===== src/rtl/instr_loader.sv =====
// Instruction memory loader: accepts a length-prefixed program as a byte
// stream, packs bytes big-endian into 32-bit words, writes them to
// consecutive addresses from 0, and holds the CPU in reset while loading.
module instr_loader #(
    parameter int ADDR_W = 8,
    parameter int DATA_W = 32
) (
    input  logic              clk,
    input  logic              rst_n,
    input  logic              start,
    input  logic [7:0]        byte_in,
    input  logic              byte_valid,
    output logic              byte_ready,
    output logic              we,
    output logic [ADDR_W-1:0] wa,
    output logic [DATA_W-1:0] wd,
    output logic              cpu_hold,
    output logic              busy,
    output logic              done
);

    localparam logic [2:0] S_IDLE  = 3'd0;
    localparam logic [2:0] S_LEN   = 3'd1;
    localparam logic [2:0] S_DATA  = 3'd2;
    localparam logic [2:0] S_WRITE = 3'd3;
    localparam logic [2:0] S_DONE  = 3'd4;

    localparam logic [ADDR_W-1:0] ADDR_ONE = {{(ADDR_W-1){1'b0}}, 1'b1};

    logic [2:0]        state;
    logic [7:0]        words_left;   // 0 encodes 256: decrementing wraps through 255..1
    logic [1:0]        byte_cnt;
    logic [ADDR_W-1:0] addr;         // address of the next word to be written
    logic [DATA_W-1:0] shift_q;      // word under assembly, shifts left per byte
    logic [ADDR_W-1:0] wa_q;
    logic [DATA_W-1:0] wd_q;
    logic              xfer;

    // byte_ready depends only on state, so the source never sees a combinational loop
    assign byte_ready = (state == S_LEN) || (state == S_DATA);
    assign xfer       = byte_valid && byte_ready;
    assign we         = (state == S_WRITE);
    assign done       = (state == S_DONE);
    assign cpu_hold   = (state != S_IDLE);
    assign busy       = cpu_hold;
    assign wa         = wa_q;
    assign wd         = wd_q;

    // Control FSM with address, length and byte counters
    always_ff @(posedge clk or negedge rst_n) begin
        if (!rst_n) begin
            state      <= S_IDLE;
            words_left <= 8'd0;
            byte_cnt   <= 2'd0;
            addr       <= '0;
        end else begin
            case (state)
                S_IDLE: begin
                    if (start) begin
                        state    <= S_LEN;
                        addr     <= '0;
                        byte_cnt <= 2'd0;
                    end
                end
                S_LEN: begin
                    if (xfer) begin
                        words_left <= byte_in;
                        state      <= S_DATA;
                    end
                end
                S_DATA: begin
                    if (xfer) begin
                        byte_cnt <= byte_cnt + 2'd1;
                        if (byte_cnt == 2'd3) begin
                            state <= S_WRITE;
                        end
                    end
                end
                S_WRITE: begin
                    addr       <= addr + ADDR_ONE;
                    words_left <= words_left - 8'd1;
                    state      <= (words_left == 8'd1) ? S_DONE : S_DATA;
                end
                S_DONE: begin
                    state <= S_IDLE;
                end
                default: begin
                    state <= S_IDLE;
                end
            endcase
        end
    end

    // Byte packing and write-port registers; wa/wd only change when a word completes
    always_ff @(posedge clk or negedge rst_n) begin
        if (!rst_n) begin
            shift_q <= '0;
            wa_q    <= '0;
            wd_q    <= '0;
        end else if (state == S_DATA && xfer) begin
            shift_q <= {shift_q[DATA_W-9:0], byte_in};
            if (byte_cnt == 2'd3) begin
                wd_q <= {shift_q[DATA_W-9:0], byte_in};
                wa_q <= addr;
            end
        end
    end

endmodule


===== config.mk =====
export PLATFORM = asap7
export DESIGN_NAME = instr_loader
export DESIGN_NICKNAME = d
export VERILOG_FILES = /design/src/rtl/instr_loader.sv
export SDC_FILE = /design/constraint.sdc
export NUM_CORES = 1
export LEC_CHECK = 0
export BUFFER_PORTS_ARGS = -buffer_cell BUFx2_ASAP7_75t_R
export CAP_MARGIN = 20
export CORE_AREA = 0.8 0.8 13.2 13.4
export CORNER = WC
export CTS_CLUSTER_SIZE = 10
export DETAILED_ROUTE_END_ITERATION = 10
export DIE_AREA = 0 0 14 14.2
export PLACE_DENSITY = 0.68
export SETUP_SLACK_MARGIN = 10.0
export SYNTH_ARGS = -nofsm -noshare
export SYNTH_HDL_FRONTEND = slang
export SYNTH_SLANG_ARGS = --single-unit

===== constraint.sdc =====
# times in ps, capacitances in fF
create_clock -name clk -period 480 [get_ports clk]
set_input_delay 96 -clock clk [delete_from_list [all_inputs] [get_ports clk]]
set_output_delay 96 -clock clk [all_outputs]
set_load 1 [all_outputs]

=== Word-level counts from Yosys, hierarchy flattened ===
Cells that the tools add are included.

* Flip-flop bits (word level): 85
* Bits in latches: 0
* Memory bits (writable): 0
* Bits in read-only memories: 0
* Output and inout bits: 45
* Memories kept: 0

* $add $sub $neg: 3
* $mul: 0
* Div/mod/pow operators: 0
* Magnitude comparators: 0
* Eq/ne operators: 10
* Shifts and indexed selects: 0
* Multiplexer cells: 13
* Bitwise gates (word level): 0
* Reduce and logical (&&, ||, !) cells: 13

{| class="wikitable"
|+ Operators by type and width
! kind !! number
|-
| 8-bit one-hot mux with 2 select lines || 2
|-
| 8-bit two-way mux || 2
|-
| 3-bit two-way mux || 5
|-
| 3-bit one-hot mux with 4 select lines || 1
|-
| 8-bit by 1-bit adder with 8-bit output, second input constant || 1
|-
| 8-bit by 1-bit equality test with 1-bit output, second input constant || 1
|-
| 8-bit by 1-bit subtractor with 8-bit output, second input constant || 1
|-
| 3-bit by 2-bit equality test with 1-bit output, second input constant || 2
|-
| 2-bit inequality test, second input constant || 3
|-
| 2-bit AND reduction || 3
|-
| 2-bit nonzero test || 3
|-
| 2-bit two-way mux || 2
|-
| 2-bit one-hot mux with 2 select lines || 1
|-
| 4-bit AND reduction || 1
|-
| 3-bit by 1-bit equality test with 1-bit output, second input constant || 1
|-
| 3-bit equality test, second input constant || 1
|-
| 3-bit zero test || 1
|-
| 3-bit AND reduction || 1
|-
| 3-bit nonzero test || 1
|-
| 2-bit by 1-bit adder with 2-bit output, second input constant || 1
|-
| 2-bit equality test, second input constant || 1
|-
| 1-bit logical AND || 2
|-
| 2-bit by 1-bit inequality test with 1-bit output, second input constant || 1
|-
| 1-bit logical OR || 1
|}

=== Depth between registers and ports, before layout ===
Gate-level depths: netlist of the first run.

* Word-level depth: 5
* Gate-level depth with buffers: 7

=== Worst setup path after synthesis of the first run ===
No wires, ideal clock.

* Path type: reg-to-reg
* From: register state[2]
* To: register words_left[4]
* Setup time: 38.3 ps
* Arrival time: 320.1 ps
* Path slack: 121.6 ps
* Cell stages (with the launch flop): 6
* Clock period less this slack: 358.4 ps
* Cell sequence: DFFASRHQNx1 BUFx3 OA211x2 BUFx3 AO33x2 AOI21x1

* Word-level cells in the longest chain between the ends: 5
* Elaborated cells on any way between the ends: 9

{| class="wikitable"
|+ Ends and longest elaborated chain
! item !! line !! text
|-
| from (decl) || 30 || <nowiki>logic [2:0] state;</nowiki>
|-
| from (signal assigned) || 82 || <nowiki>state <= (words_left == 8'd1) ? S_DONE : S_DATA;</nowiki>
|-
| 3-bit by 1-bit equality test with 1-bit output / 3-bit by 2-bit equality test with 1-bit output (equally long branches) || 40, 57 ||
|-
| 1-bit logical OR || 40 || <nowiki>assign byte_ready = (state == S_LEN) || (state == S_DATA);</nowiki>
|-
| 1-bit logical AND || 41 || <nowiki>assign xfer = byte_valid && byte_ready;</nowiki>
|-
| 2-bit inequality test (no line) || -- ||
|-
| 2-bit AND reduction (no line) || -- ||
|-
| to (signal assigned) || 67 || <nowiki>words_left <= byte_in;</nowiki>
|-
| to (signal assigned) || 81 || <nowiki>words_left <= words_left - 8'd1;</nowiki>
|-
| to (decl) || 31 || <nowiki>logic [7:0] words_left;</nowiki>
|}

Several ways; a longest one is shown, not always the timed one.
A chain may end at the register's enable or synchronous reset.

=== Worst setup path after layout of the first run ===
* From: register state[0]
* To: register wd_q[17] (netlist: wd[17])

* Word-level cells in the longest chain between the ends: 5
* Elaborated cells on any way between the ends: 6

{| class="wikitable"
|+ Ends and longest elaborated chain
! item !! line !! text
|-
| 3-bit by 1-bit equality test with 1-bit output / 3-bit by 2-bit equality test with 1-bit output (equally long branches) || 40, 100 ||
|-
| 1-bit logical OR || 40 ||
|-
| 1-bit logical AND || 41 ||
|-
| 1-bit logical AND (*) || 100 || <nowiki>end else if (state == S_DATA && xfer) begin</nowiki>
|-
| 2-bit AND reduction (no line) (*) || -- ||
|-
| to (signal assigned) || 103 || <nowiki>wd_q <= {shift_q[DATA_W-9:0], byte_in};</nowiki>
|-
| to (decl) || 36 || <nowiki>logic [DATA_W-1:0] wd_q;</nowiki>
|}

Every way passes the cells marked *; elsewhere a longest branch is shown, timed or not.

==> flow_summary.rst, run 1 <==
.. list-table::
   :header-rows: 1

   * - Metric
     - Value
   * - Row count
     - 46
   * - Routed length per instance
     - 1.705 um
   * - Sequential Area
     - 32.22 um2
   * - Clock Path Buffers
     - 2
   * - Count of input and output buffers
     - 56
   * - Cell area after placement
     - 68.89 um2
   * - Status
     - complete, no violations
   * - Flop pwr share
     - 45.1%
   * - Total gr overflow
     - 0
   * - Nature of the critical path startpoint
     - register
   * - Synthesis Warnings
     - 1
   * - Final number of max-transition violations
     - 0
   * - Count of boundary I/O pins
     - 57
   * - Pin count of the biggest net entering global routing
     - 62
   * - Syn Std Cell Area
     - 59.57 um2
   * - # hold bufs at CTS
     - 0
   * - Relative area change from synthesis to final layout
     - 19.97%
   * - Remaining DRCs
     - 0
   * - Clock Skew
     - 6.579 ps
   * - Slew at the pin closest to its max-slew limit
     - 141.3 ps
   * - Internal power consumption
     - 0.4374 mW
   * - Reported max-cap violation count
     - 0
   * - Normalized max-slew margin
     - 55.83%
   * - Wire length of the first global-routing pass
     - 1792 um
   * - Placeable core region
     - 153.6 um2
   * - Die area
     - 198.8 um2
   * - Clock share of power
     - 14.8%
   * - Startpoint-to-endpoint class of the critical path
     - register to register
   * - Data arrival time at the worst-slack endpoint
     - 526 ps
   * - Unrepaired setup endpoints after global routing
     - no
   * - Crit end category
     - register
   * - Most used DFF post-synth
     - DFFASRHQNx1
   * - Worst min-delay path class
     - primary input to async pin
   * - CTS clock-pin slew for the worst setup and hold paths
     - 37 ps
   * - Wire length on M3
     - 526 um
   * - Peak ir drop on the vdd network
     - 0.001775 V
   * - Setup Viol. Count Final
     - 0
   * - Final Non-Filler Cells
     - 640
   * - Post-route cell area
     - 71.47 um2
   * - Achievable clock frequency
     - 2.172 GHz
   * - Final-layout setup total negative slack
     - 0 ps
   * - Reported net switching power
     - 0.2246 mW
   * - Total chip power
     - 0.6626 mW
   * - Area share of xor/xnor cells in the synthesized design
     - 0.2692%
   * - Cell variety after synth
     - 36
   * - Floorplan die height
     - 14.20 um
   * - Detailed-router iteration count before antenna repair
     - 2
   * - Vias post-DR
     - 3961
   * - FF+latch count, synth
     - 85
   * - Worst setup slack for register-to-register paths
     - 20 ps
   * - Cell with the largest stage delay on the worst path
     - DFFASRHQNx1
   * - Share of cells above drive strength 1
     - 33.21%
   * - Share of the core filled with cells in the final layout
     - 46.54%
   * - Final count of hold timing violations
     - 0
   * - Instance count on the critical path
     - 6
   * - Antenna diode count
     - 0
   * - Switching power as a share of total power
     - 33.90%
   * - Total Routing Usage GR
     - 7.214%
   * - Initial drt markers
     - 81
   * - Clock net sink count
     - 85
   * - Critical path's largest stage delay
     - 101 ps
   * - Cell total after placement
     - 614
   * - Adder-cell share of the synthesized area
     - 0%
   * - Worst-case reg-to-reg path depth
     - 6
   * - Minimum setup slack in the final design
     - 19.55 ps
   * - Cell with the most instances on the worst path
     - BUFx3
   * - Number of routed nets with antenna violations
     - 0
   * - Layout net count
     - 555
   * - Asr flop ratio synth
     - 100.0%
   * - Total M4 wirelength after detailed routing
     - 97 um
   * - Time the final worst path needs with I/O delays and setup
     - 460.5 ps
   * - Sequential cell area fraction in the yosys report
     - 54.09%
   * - Buffer and inverter count on the worst path
     - 3
   * - Worst-path fanout max
     - 24
   * - Synthesized area per cell
     - 0.1508 um2
   * - Final period utilization
     - 95.93%
   * - Later-pin clock latency in the skew report
     - 94 ps
   * - Basic-gate share of the synthesized area counting and, or, nand and nor cells
     - 17.79%
   * - Number of levels the H-tree was split into
     - 3
   * - Worst path cell trace
     - BUFx3 -> BUFx2 -> AND2x4 -> AND5x2 -> BUFx3 -> OA21x2
   * - TritonCTS clock tree
     - done
   * - Endpoint of the lowest-slack register-to-register path
     - wd[17]$_DFFE_PN0P_
   * - Width of the die
     - 14 um
   * - Pre-CTS setup slack
     - 65.36 ps
   * - Final weighted congestion in routability-driven placement
     - 0.5520
   * - Cell family with most CP delay
     - buffers and inverters
   * - # fillers
     - 804
   * - Largest family of logic cells by synthesized area
     - compound AO/OA/AOI/OAI gates
   * - Final WL
     - 1091 um
   * - Pwr per Cell Area
     - 9271 nW/um2
   * - Via density per instance
     - 6.189
   * - Via count of the first global-routing pass
     - 3708
   * - Logic pwr share
     - 40.1%
   * - Starting density of the core
     - 38.79%
   * - Detailed-placement wirelength estimate
     - 766.1 um
   * - Post-route worst hold slack
     - 11.74 ps
   * - Critical path data required time
     - 545 ps
   * - Static Leakage
     - 651.6 nW
   * - Post-synthesis instance total
     - 395
   * - Critical register-to-register path startpoint
     - state[0]$_DFFE_PN0P_
   * - M2 layer wirelength in the final routing
     - 441 um
   * - Area fraction in compound gates after synthesis
     - 19.68%
   * - Clock buffer count from CTS
     - 9
   * - Root Buffer
     - BUFx4
   * - Multi-input combinational cell area
     - 22.54 um2
==> logic make-up (layout without fill, tap and decap cells) <==
family / count (synthesis) / after routing
AOI/OAI and AO/OA: 111 / 111
xor gates and xnor gates: 1 / 1
buffers and inverters: 84 / 153
DFF: 85 / 85
other: 1 / 85
and+or+nand+nor: 113 / 113
==> layout by cell type, fill, tap and decap left out, drive strengths merged, types with 2 or more instances in the layout <==
master     count
OA211          2
OR3            6
AO22           3
AND3           8
OA21          39
NOR2          14
AO21          32
DFFASRHQN     85
OR2            2
NAND2         37
OR4            5
BUF           91
AOI21         21
OAI21          8
TIEHI         85
AND4           5
INV           62
AND5           4
AND2          30
AO32           2
==> synthesized netlist by cell type, types with 2 or more instances <==
cell type     n  share of area (%)
OR4x1         5               0.86
AND5x1        3               0.59
AND3x1        8                1.2
AO21x2        6                1.0
INVx2         2               0.20
NAND2x1      36                5.3
OR3x1         6               0.88
OA211x2       2               0.39
AO21x1       26                3.8
BUFx3        11                1.6
AO22x1        3               0.66
AOI21x1      21                4.1
BUFx2        10                1.2
AND4x1        5               0.86
NOR2x1       13                1.9
OR2x2         2               0.29
AND2x2       29                4.3
BUFx6f        2               0.49
BUFx4f        2               0.39
AO32x1        2               0.39
DFFASRHQNx1  85                 54
OA21x2       39                6.7
INVx1        57                4.2
OAI21x1       8                1.6
==> final cells by class <==
type | count | area share, %
tie cells | 85 | 5.202
clock inverters | 3 | 0.3060
flip-flops and latches | 85 | 45.08
inverters | 59 | 3.692
clock buffers | 13 | 2.020
well taps | 92 | 3.754
multi-input cells | 225 | 31.54
repair buffers | 78 | 8.405
==> repair_timing <==
item                       in CTS  in global routing
setup endpoints to repair       2                  4
hold endpoints to repair        0                  0
pin swaps                       0                  0
setup buffers                   5                  5
gates resized for setup         5                  2
==> state kept, by name, indices dropped and copies added (netlist names) <==
name	flops
wd	32
shift_q	24
addr	8
wa	8
words_left	8
state	3
byte_cnt	2
==> power by group through the flow <==
stage          combinational (mW)  clock [mW]  sequential [mW]
3_5_place_dp                0.264           0            0.304
4_1_cts                     0.267       0.100            0.299
5_1_grt                     0.283       0.105            0.303
3_3_place_gp                0.260           0            0.303
2_1_floorplan               0.208           0            0.295
6_report                    0.266      0.0982            0.299
==> per-layer routing <==
metal	share of wire (%)	global-route usage (%)
M7	0	0
M2	40	17.05
M5	2.4	2.422
M3	48	13.69
M4	8.9	2.396
M6	0	0
==> worst max-delay path by stage <==
stage	from	end	slack, ps
floorplan	state[2]$_DFFE_PN0P_	words_left[4]$_DFFE_PN0P_	122
global placement	state[0]$_DFFE_PN0P_	wd[23]$_DFFE_PN0P_	71
detailed placement	state[0]$_DFFE_PN0P_	wd[18]$_DFFE_PN0P_	65
CTS	state[1]$_DFFE_PN0P_	we	9
global route	state[0]$_DFFE_PN0P_	byte_ready	8
finish	state[0]$_DFFE_PN0P_	wd[17]$_DFFE_PN0P_	20
Power figures use the tool's default switching activity.
==> run 2: changes to the inputs <==
Settings changed: PLACE_DENSITY 0.68 to 0.59, REMOVE_ABC_BUFFERS from default to 1.
==> run 2 against run 1 <==
Critical path depth fell by 2. Via count fell by 1.0%. Register-to-register slack improved by 37 ps. Non-clock buffer count rose by 12. Critical path type is now register to primary output. Total power rose by 1.3%. Sequential power fell by 1%. Core utilization rose by 0.67 points. Largest power group unchanged. Combinational power rose by 2%. Highest routed layer unchanged. Clock power rose by 6%.
==> flow_summary.rst, run 2 (same netlist as run 1, synthesis figures left out) <==
.. list-table::
   :header-rows: 1

   * - Metric
     - Value
   * - Vias post-DR
     - 3920
   * - Row count
     - 46
   * - TritonCTS clock tree
     - done
   * - Final count of hold timing violations
     - 0
   * - Pin count of the biggest net entering global routing
     - 62
   * - Final weighted congestion in routability-driven placement
     - 0.5631
   * - Flop pwr share
     - 44.0%
   * - Switching power as a share of total power
     - 33.28%
   * - Clock net sink count
     - 85
   * - Most used cells in the layout excluding fill and tap cells
     - DFFASRHQNx1, TIEHIx1, BUFx2
   * - Normalized max-slew margin
     - 53.77%
   * - Starting density of the core
     - 38.79%
   * - Status
     - complete, no violations
   * - Internal power consumption
     - 0.4474 mW
   * - Peak ir drop on the vdd network
     - 0.001785 V
   * - Final WL
     - 1078 um
   * - Layout net count
     - 567
   * - Via count of the first global-routing pass
     - 3735
   * - Count of boundary I/O pins
     - 57
   * - Wire length of the first global-routing pass
     - 1762 um
   * - Relative area change from synthesis to final layout
     - 21.71%
   * - Total chip power
     - 0.6715 mW
   * - Cell family with most CP delay
     - flip-flops
   * - Nature of the critical path startpoint
     - register
   * - Critical path data required time
     - 384 ps
   * - Pwr per Cell Area
     - 9261 nW/um2
   * - Total gr overflow
     - 0
   * - Startpoint-to-endpoint class of the critical path
     - register to primary output
   * - Number of routed nets with antenna violations
     - 0
   * - Reported max-cap violation count
     - 0
   * - Instance count on the critical path
     - 4
   * - Routed length per instance
     - 1.653 um
   * - Clock share of power
     - 15.5%
   * - Number of levels the H-tree was split into
     - 3
   * - Worst path cell trace
     - BUFx6f -> XOR2x2 -> AND2x2 -> BUFx2
   * - Reported net switching power
     - 0.2235 mW
   * - Later-pin clock latency in the skew report
     - 94 ps
   * - Count of input and output buffers
     - 56
   * - Achievable clock frequency
     - 2.240 GHz
   * - Total Routing Usage GR
     - 7.070%
   * - CTS clock-pin slew for the worst setup and hold paths
     - 37 ps
   * - Final period utilization
     - 93.02%
   * - Detailed-placement wirelength estimate
     - 771.8 um
   * - Cell with the largest stage delay on the worst path
     - DFFASRHQNx1
   * - Static Leakage
     - 679.8 nW
   * - Placeable core region
     - 153.6 um2
   * - Data arrival time at the worst-slack endpoint
     - 350 ps
   * - Floorplan die height
     - 14.20 um
   * - Clock Path Buffers
     - 2
   * - Worst-case reg-to-reg path depth
     - 5
   * - Initial drt markers
     - 99
   * - Time the final worst path needs with I/O delays and setup
     - 446.5 ps
   * - Unrepaired setup endpoints after global routing
     - no
   * - Clock Skew
     - 6.480 ps
   * - Critical path's largest stage delay
     - 106 ps
   * - Number of flip-flops under the largest register name
     - 32
   * - Final number of max-transition violations
     - 0
   * - Via density per instance
     - 6.012
   * - Worst setup path startpoint
     - state[1]$_DFFE_PN0P_
   * - Setup Viol. Count Final
     - 0
   * - Die area
     - 198.8 um2
   * - Detailed-router iteration count before antenna repair
     - 4
   * - Crit end category
     - primary output
   * - Critical register-to-register path startpoint
     - state[0]$_DFFE_PN0P_
   * - Slew at the pin closest to its max-slew limit
     - 147.9 ps
   * - Root Buffer
     - BUFx4
   * - Width of the die
     - 14 um
   * - Worst-path fanout max
     - 9
   * - Remaining DRCs
     - 0
   * - Share of cells above drive strength 1
     - 34.64%
   * - Share of the core filled with cells in the final layout
     - 47.21%
   * - Antenna diode count
     - 0
   * - Worst min-delay path class
     - primary input to async pin
   * - Buffer and inverter count on the worst path
     - 2
   * - Logic pwr share
     - 40.5%
   * - Clock buffer count from CTS
     - 9
[run 2: worst paths after layout]
path	end	slack [ps]
worst min register to register	shift_q[16]$_DFFE_PN0P_	86
worst max register to register	wd[24]$_DFFE_PN0P_	56
min in group clk	shift_q[3]$_DFFE_PN0P_	32
worst max-delay path	byte_ready	34
max in group asynchronous	wd[30]$_DFFE_PN0P_	332
worst min-delay path	state[0]$_DFFE_PN0P_	9
[run 2: through the flow]
step | worst slack, ps | hold WS, ps | setup TNS, ps | area, um2 | std cells
4_1_cts | 5.584 | 8.432 | 0 | 71.68 | 641
5_1_grt | 19.27 | 6.565 | 0 | 72.51 | 652
3_3_place_gp | 73.10 | 86.83 | 0 | 69.69 | 623
3_5_place_dp | 69.75 | 87.47 | 0 | 69.69 | 623
6_report | 33.51 | 9.430 | 0 | 72.51 | 652
2_1_floorplan | -105.6 | 67.75 | -4075 | 61.03 | 454
[run 2: power by group through the flow]
stage | logic (mW) | registers, mW | clock network, mW
finish | 0.272 | 0.295 | 0.104
floorplan | 0.191 | 0.302 | 0
CTS | 0.273 | 0.296 | 0.107
detailed placement | 0.270 | 0.302 | 0
global placement | 0.267 | 0.301 | 0
global route | 0.289 | 0.300 | 0.112
[run 2: cell type report]
cell class / instances / area, um2
Fill cell: 811 / 81.08
Inverter: 59 / 2.654
Tap cell: 92 / 2.683
Tie cell: 85 / 3.718
Multi-Input combinational cell: 225 / 22.48
Timing Repair Buffer: 90 / 6.940
Sequential cell: 85 / 32.22
Clock inverter: 2 / 0.1604
Clock buffer: 14 / 1.648
[run 2: repair_timing]
item,CTS,global route
gates cloned,0,0
hold buffers,0,0
setup endpoints to repair,3,3
setup buffers,2,11
gates resized for setup,2,2
[run 2: routing by layer]
layer | track usage, % | share of wire (%) | routed length (um) | up-vias
M1 | - | - | - | 1514
M2 | 15.68 | 40 | 435 | 2187
M3 | 14.13 | 49 | 524 | 167
M4 | 1.792 | 6.1 | 66 | 52
M5 | 3.187 | 4.7 | 51 | 0
M6 | 0 | 0 | 0 | 0
M7 | 0 | 0 | 0 | -
==> run 3: changes to the inputs <==
Settings changed: BUFFER_PORTS_ARGS -buffer_cell BUFx2_ASAP7_75t_R to -buffer_cell BUFx4_ASAP7_75t_R.
==> run 3 against run 2 <==
Count of clock-buffer cells in the layout shrank 3. Via count shrank 0.28%. Wire length shrank 4.0%. Setup slack lost 7.4 ps. Critical path depth is the same. Non-clock buffer count shrank 10. Clock power shrank 8%. Core utilization grew 0.44 points. Critical endpoint is now done. Largest cell class unchanged.
==> flow_summary.rst, run 3 (same netlist as run 1, synthesis figures left out) <==
.. list-table::
   :header-rows: 1

   * - Metric
     - Value
   * - Worst min-delay path class
     - primary input to async pin
   * - Clock buffer count from CTS
     - 9
   * - Wire length of the first global-routing pass
     - 1714 um
   * - Clock share of power
     - 13.9%
   * - Row count
     - 46
   * - Width of the die
     - 14 um
   * - Worst-path fanout max
     - 14
   * - Via count of the first global-routing pass
     - 3592
   * - Internal power consumption
     - 0.4612 mW
   * - Total chip power
     - 0.6845 mW
   * - Post-route worst hold slack
     - 30.04 ps
   * - Flop pwr share
     - 43.4%
   * - Final period utilization
     - 94.55%
   * - Later-pin clock latency in the skew report
     - 94 ps
   * - TritonCTS clock tree
     - done
   * - Reported net switching power
     - 0.2225 mW
   * - Remaining DRCs
     - 0
   * - Clock Skew
     - 6.557 ps
   * - Share of the core filled with cells in the final layout
     - 47.65%
   * - Switching power as a share of total power
     - 32.51%
   * - Setup Viol. Count Final
     - 0
   * - Data arrival time at the worst-slack endpoint
     - 358 ps
   * - Worst-case reg-to-reg path depth
     - 6
   * - Multi-input combinational cell area
     - 22.48 um2
   * - Slew at the pin closest to its max-slew limit
     - 179.4 ps
   * - Peak ir drop on the vdd network
     - 0.001927 V
   * - Clock net sink count
     - 85
   * - Share of cells above drive strength 1
     - 33.21%
   * - # hold bufs at CTS
     - 0
   * - Logic pwr share
     - 42.7%
   * - Critical register-to-register path startpoint
     - state[0]$_DFFE_PN0P_
   * - CTS clock-pin slew for the worst setup and hold paths
     - 37 ps
   * - Endpoint of the lowest-slack register-to-register path
     - wd[7]$_DFFE_PN0P_
   * - Nature of the critical path startpoint
     - register
   * - Detailed-router iteration count before antenna repair
     - 3
   * - Pwr per Cell Area
     - 9354 nW/um2
   * - Count of boundary I/O pins
     - 57
   * - Number of flip-flops under the largest register name
     - 32
   * - Starting density of the core
     - 38.79%
   * - Sequential Area
     - 32.22 um2
   * - Normalized max-slew margin
     - 43.94%
   * - Routed length per instance
     - 1.617 um
   * - Root Buffer
     - BUFx4
   * - Final count of hold timing violations
     - 0
   * - Total Routing Usage GR
     - 6.835%
   * - Antenna diode count
     - 0
   * - Startpoint-to-endpoint class of the critical path
     - register to primary output
   * - Time the final worst path needs with I/O delays and setup
     - 453.8 ps
   * - Floorplan die height
     - 14.20 um
   * - Cell total after placement
     - 617
   * - Most used cells in the layout excluding fill and tap cells
     - DFFASRHQNx1, TIEHIx1, BUFx4
   * - Unrepaired setup endpoints after global routing
     - no
   * - Die area
     - 198.8 um2
   * - Final weighted congestion in routability-driven placement
     - 0.5515
   * - Critical path data required time
     - 384 ps
   * - Final number of max-transition violations
     - 0
   * - Vias post-DR
     - 3909
   * - Worst setup slack for register-to-register paths
     - 54 ps
   * - Final Non-Filler Cells
     - 640
   * - Achievable clock frequency
     - 2.203 GHz
   * - Worst setup path startpoint
     - state[1]$_DFFE_PN0P_
   * - Static Leakage
     - 698.5 nW
   * - Initial drt markers
     - 61
   * - Pin count of the biggest net entering global routing
     - 48
   * - Total gr overflow
     - 0
   * - Relative area change from synthesis to final layout
     - 22.83%
   * - Number of levels the H-tree was split into
     - 3
   * - Number of routed nets with antenna violations
     - 0
   * - Clock Path Buffers
     - 2
   * - Count of input and output buffers
     - 56
   * - Via density per instance
     - 6.108
   * - Final WL
     - 1035 um
   * - # fillers
     - 819
   * - Layout net count
     - 557
   * - Detailed-placement wirelength estimate
     - 746.1 um
   * - Placeable core region
     - 153.6 um2
   * - Crit end category
     - primary output
   * - Status
     - complete, no violations
   * - Reported max-cap violation count
     - 0
==> run 3: cell count changes in the layout (fill, tap and decap cells not counted) <==
cell / previous run / this run
BUFx4f: 0 / 1
INVx4: 2 / 3
BUFx4: 10 / 65
BUFx2: 83 / 14
BUFx3: 3 / 4
BUFx10: 2 / 1
==> run 3: layer usage <==
metal	vias to the layer above	GRT usage, %	routed length, um
M7	-	0	0
M6	0	0	0
M5	0	2.805	45
M4	46	2.336	85
M3	196	12.92	493
M2	2175	15.71	411
M1	1492	-	-
==> run 3: worst max-delay path, cell delays in order, from the launching register on <==
cell and delay, ps:
DFFASRHQNx1 109, BUFx6f 42, BUFx4f 40, AND3x1 33
BUFx4 40
==> run 3: what timing repair did <==
action | in CTS | in global routing
gates resized for setup | 4 | 2
setup buffers | 5 | 4
setup endpoints to repair | 3 | 4
==> run 3: power groups by stage <==
stage          combinational (mW)  clock [mW]  sequential (mW)
5_1_grt                     0.309       0.103            0.301
3_5_place_dp                0.290           0            0.303
4_1_cts                     0.292      0.0977            0.298
6_report                    0.292      0.0953            0.297
3_3_place_gp                0.288           0            0.303
2_1_floorplan               0.191           0            0.302
==> run 3: area by class of cell <==
class                           instances  area share, %
Clock inverter                          3         0.3387
Timing Repair Buffer                   80          10.76
Sequential cell                        85          44.03
Tie cell                               85          5.081
Tap cell                               92          3.666
Clock buffer                           11          1.773
Inverter                               59          3.626
Multi-Input combinational cell        225          30.72
==> run 3: worst max-delay path by stage <==
stage                     depth (start not counted)  slack, ps                 to
final                                             4         26               done
after global routing                              4         11               done
after CTS                                         5          8                 we
after detailed placement                          5         51  wd[1]$_DFFE_PN0P_
after global placement                            5         57  wd[1]$_DFFE_PN0P_
after floorplan                                   4       -106  wd[2]$_DFFE_PN0P_
==> run 3: per-stage QoR <==
stage | area (um2) | setup TNS (ps) | setup slack, ps
CTS | 72.83 | 0 | 7.748
global route | 73.18 | 0 | 10.50
floorplan | 61.03 | -4075 | -105.6
finish | 73.18 | 0 | 26.16
detailed placement | 70.83 | 0 | 51.10
global placement | 70.83 | 0 | 57.10
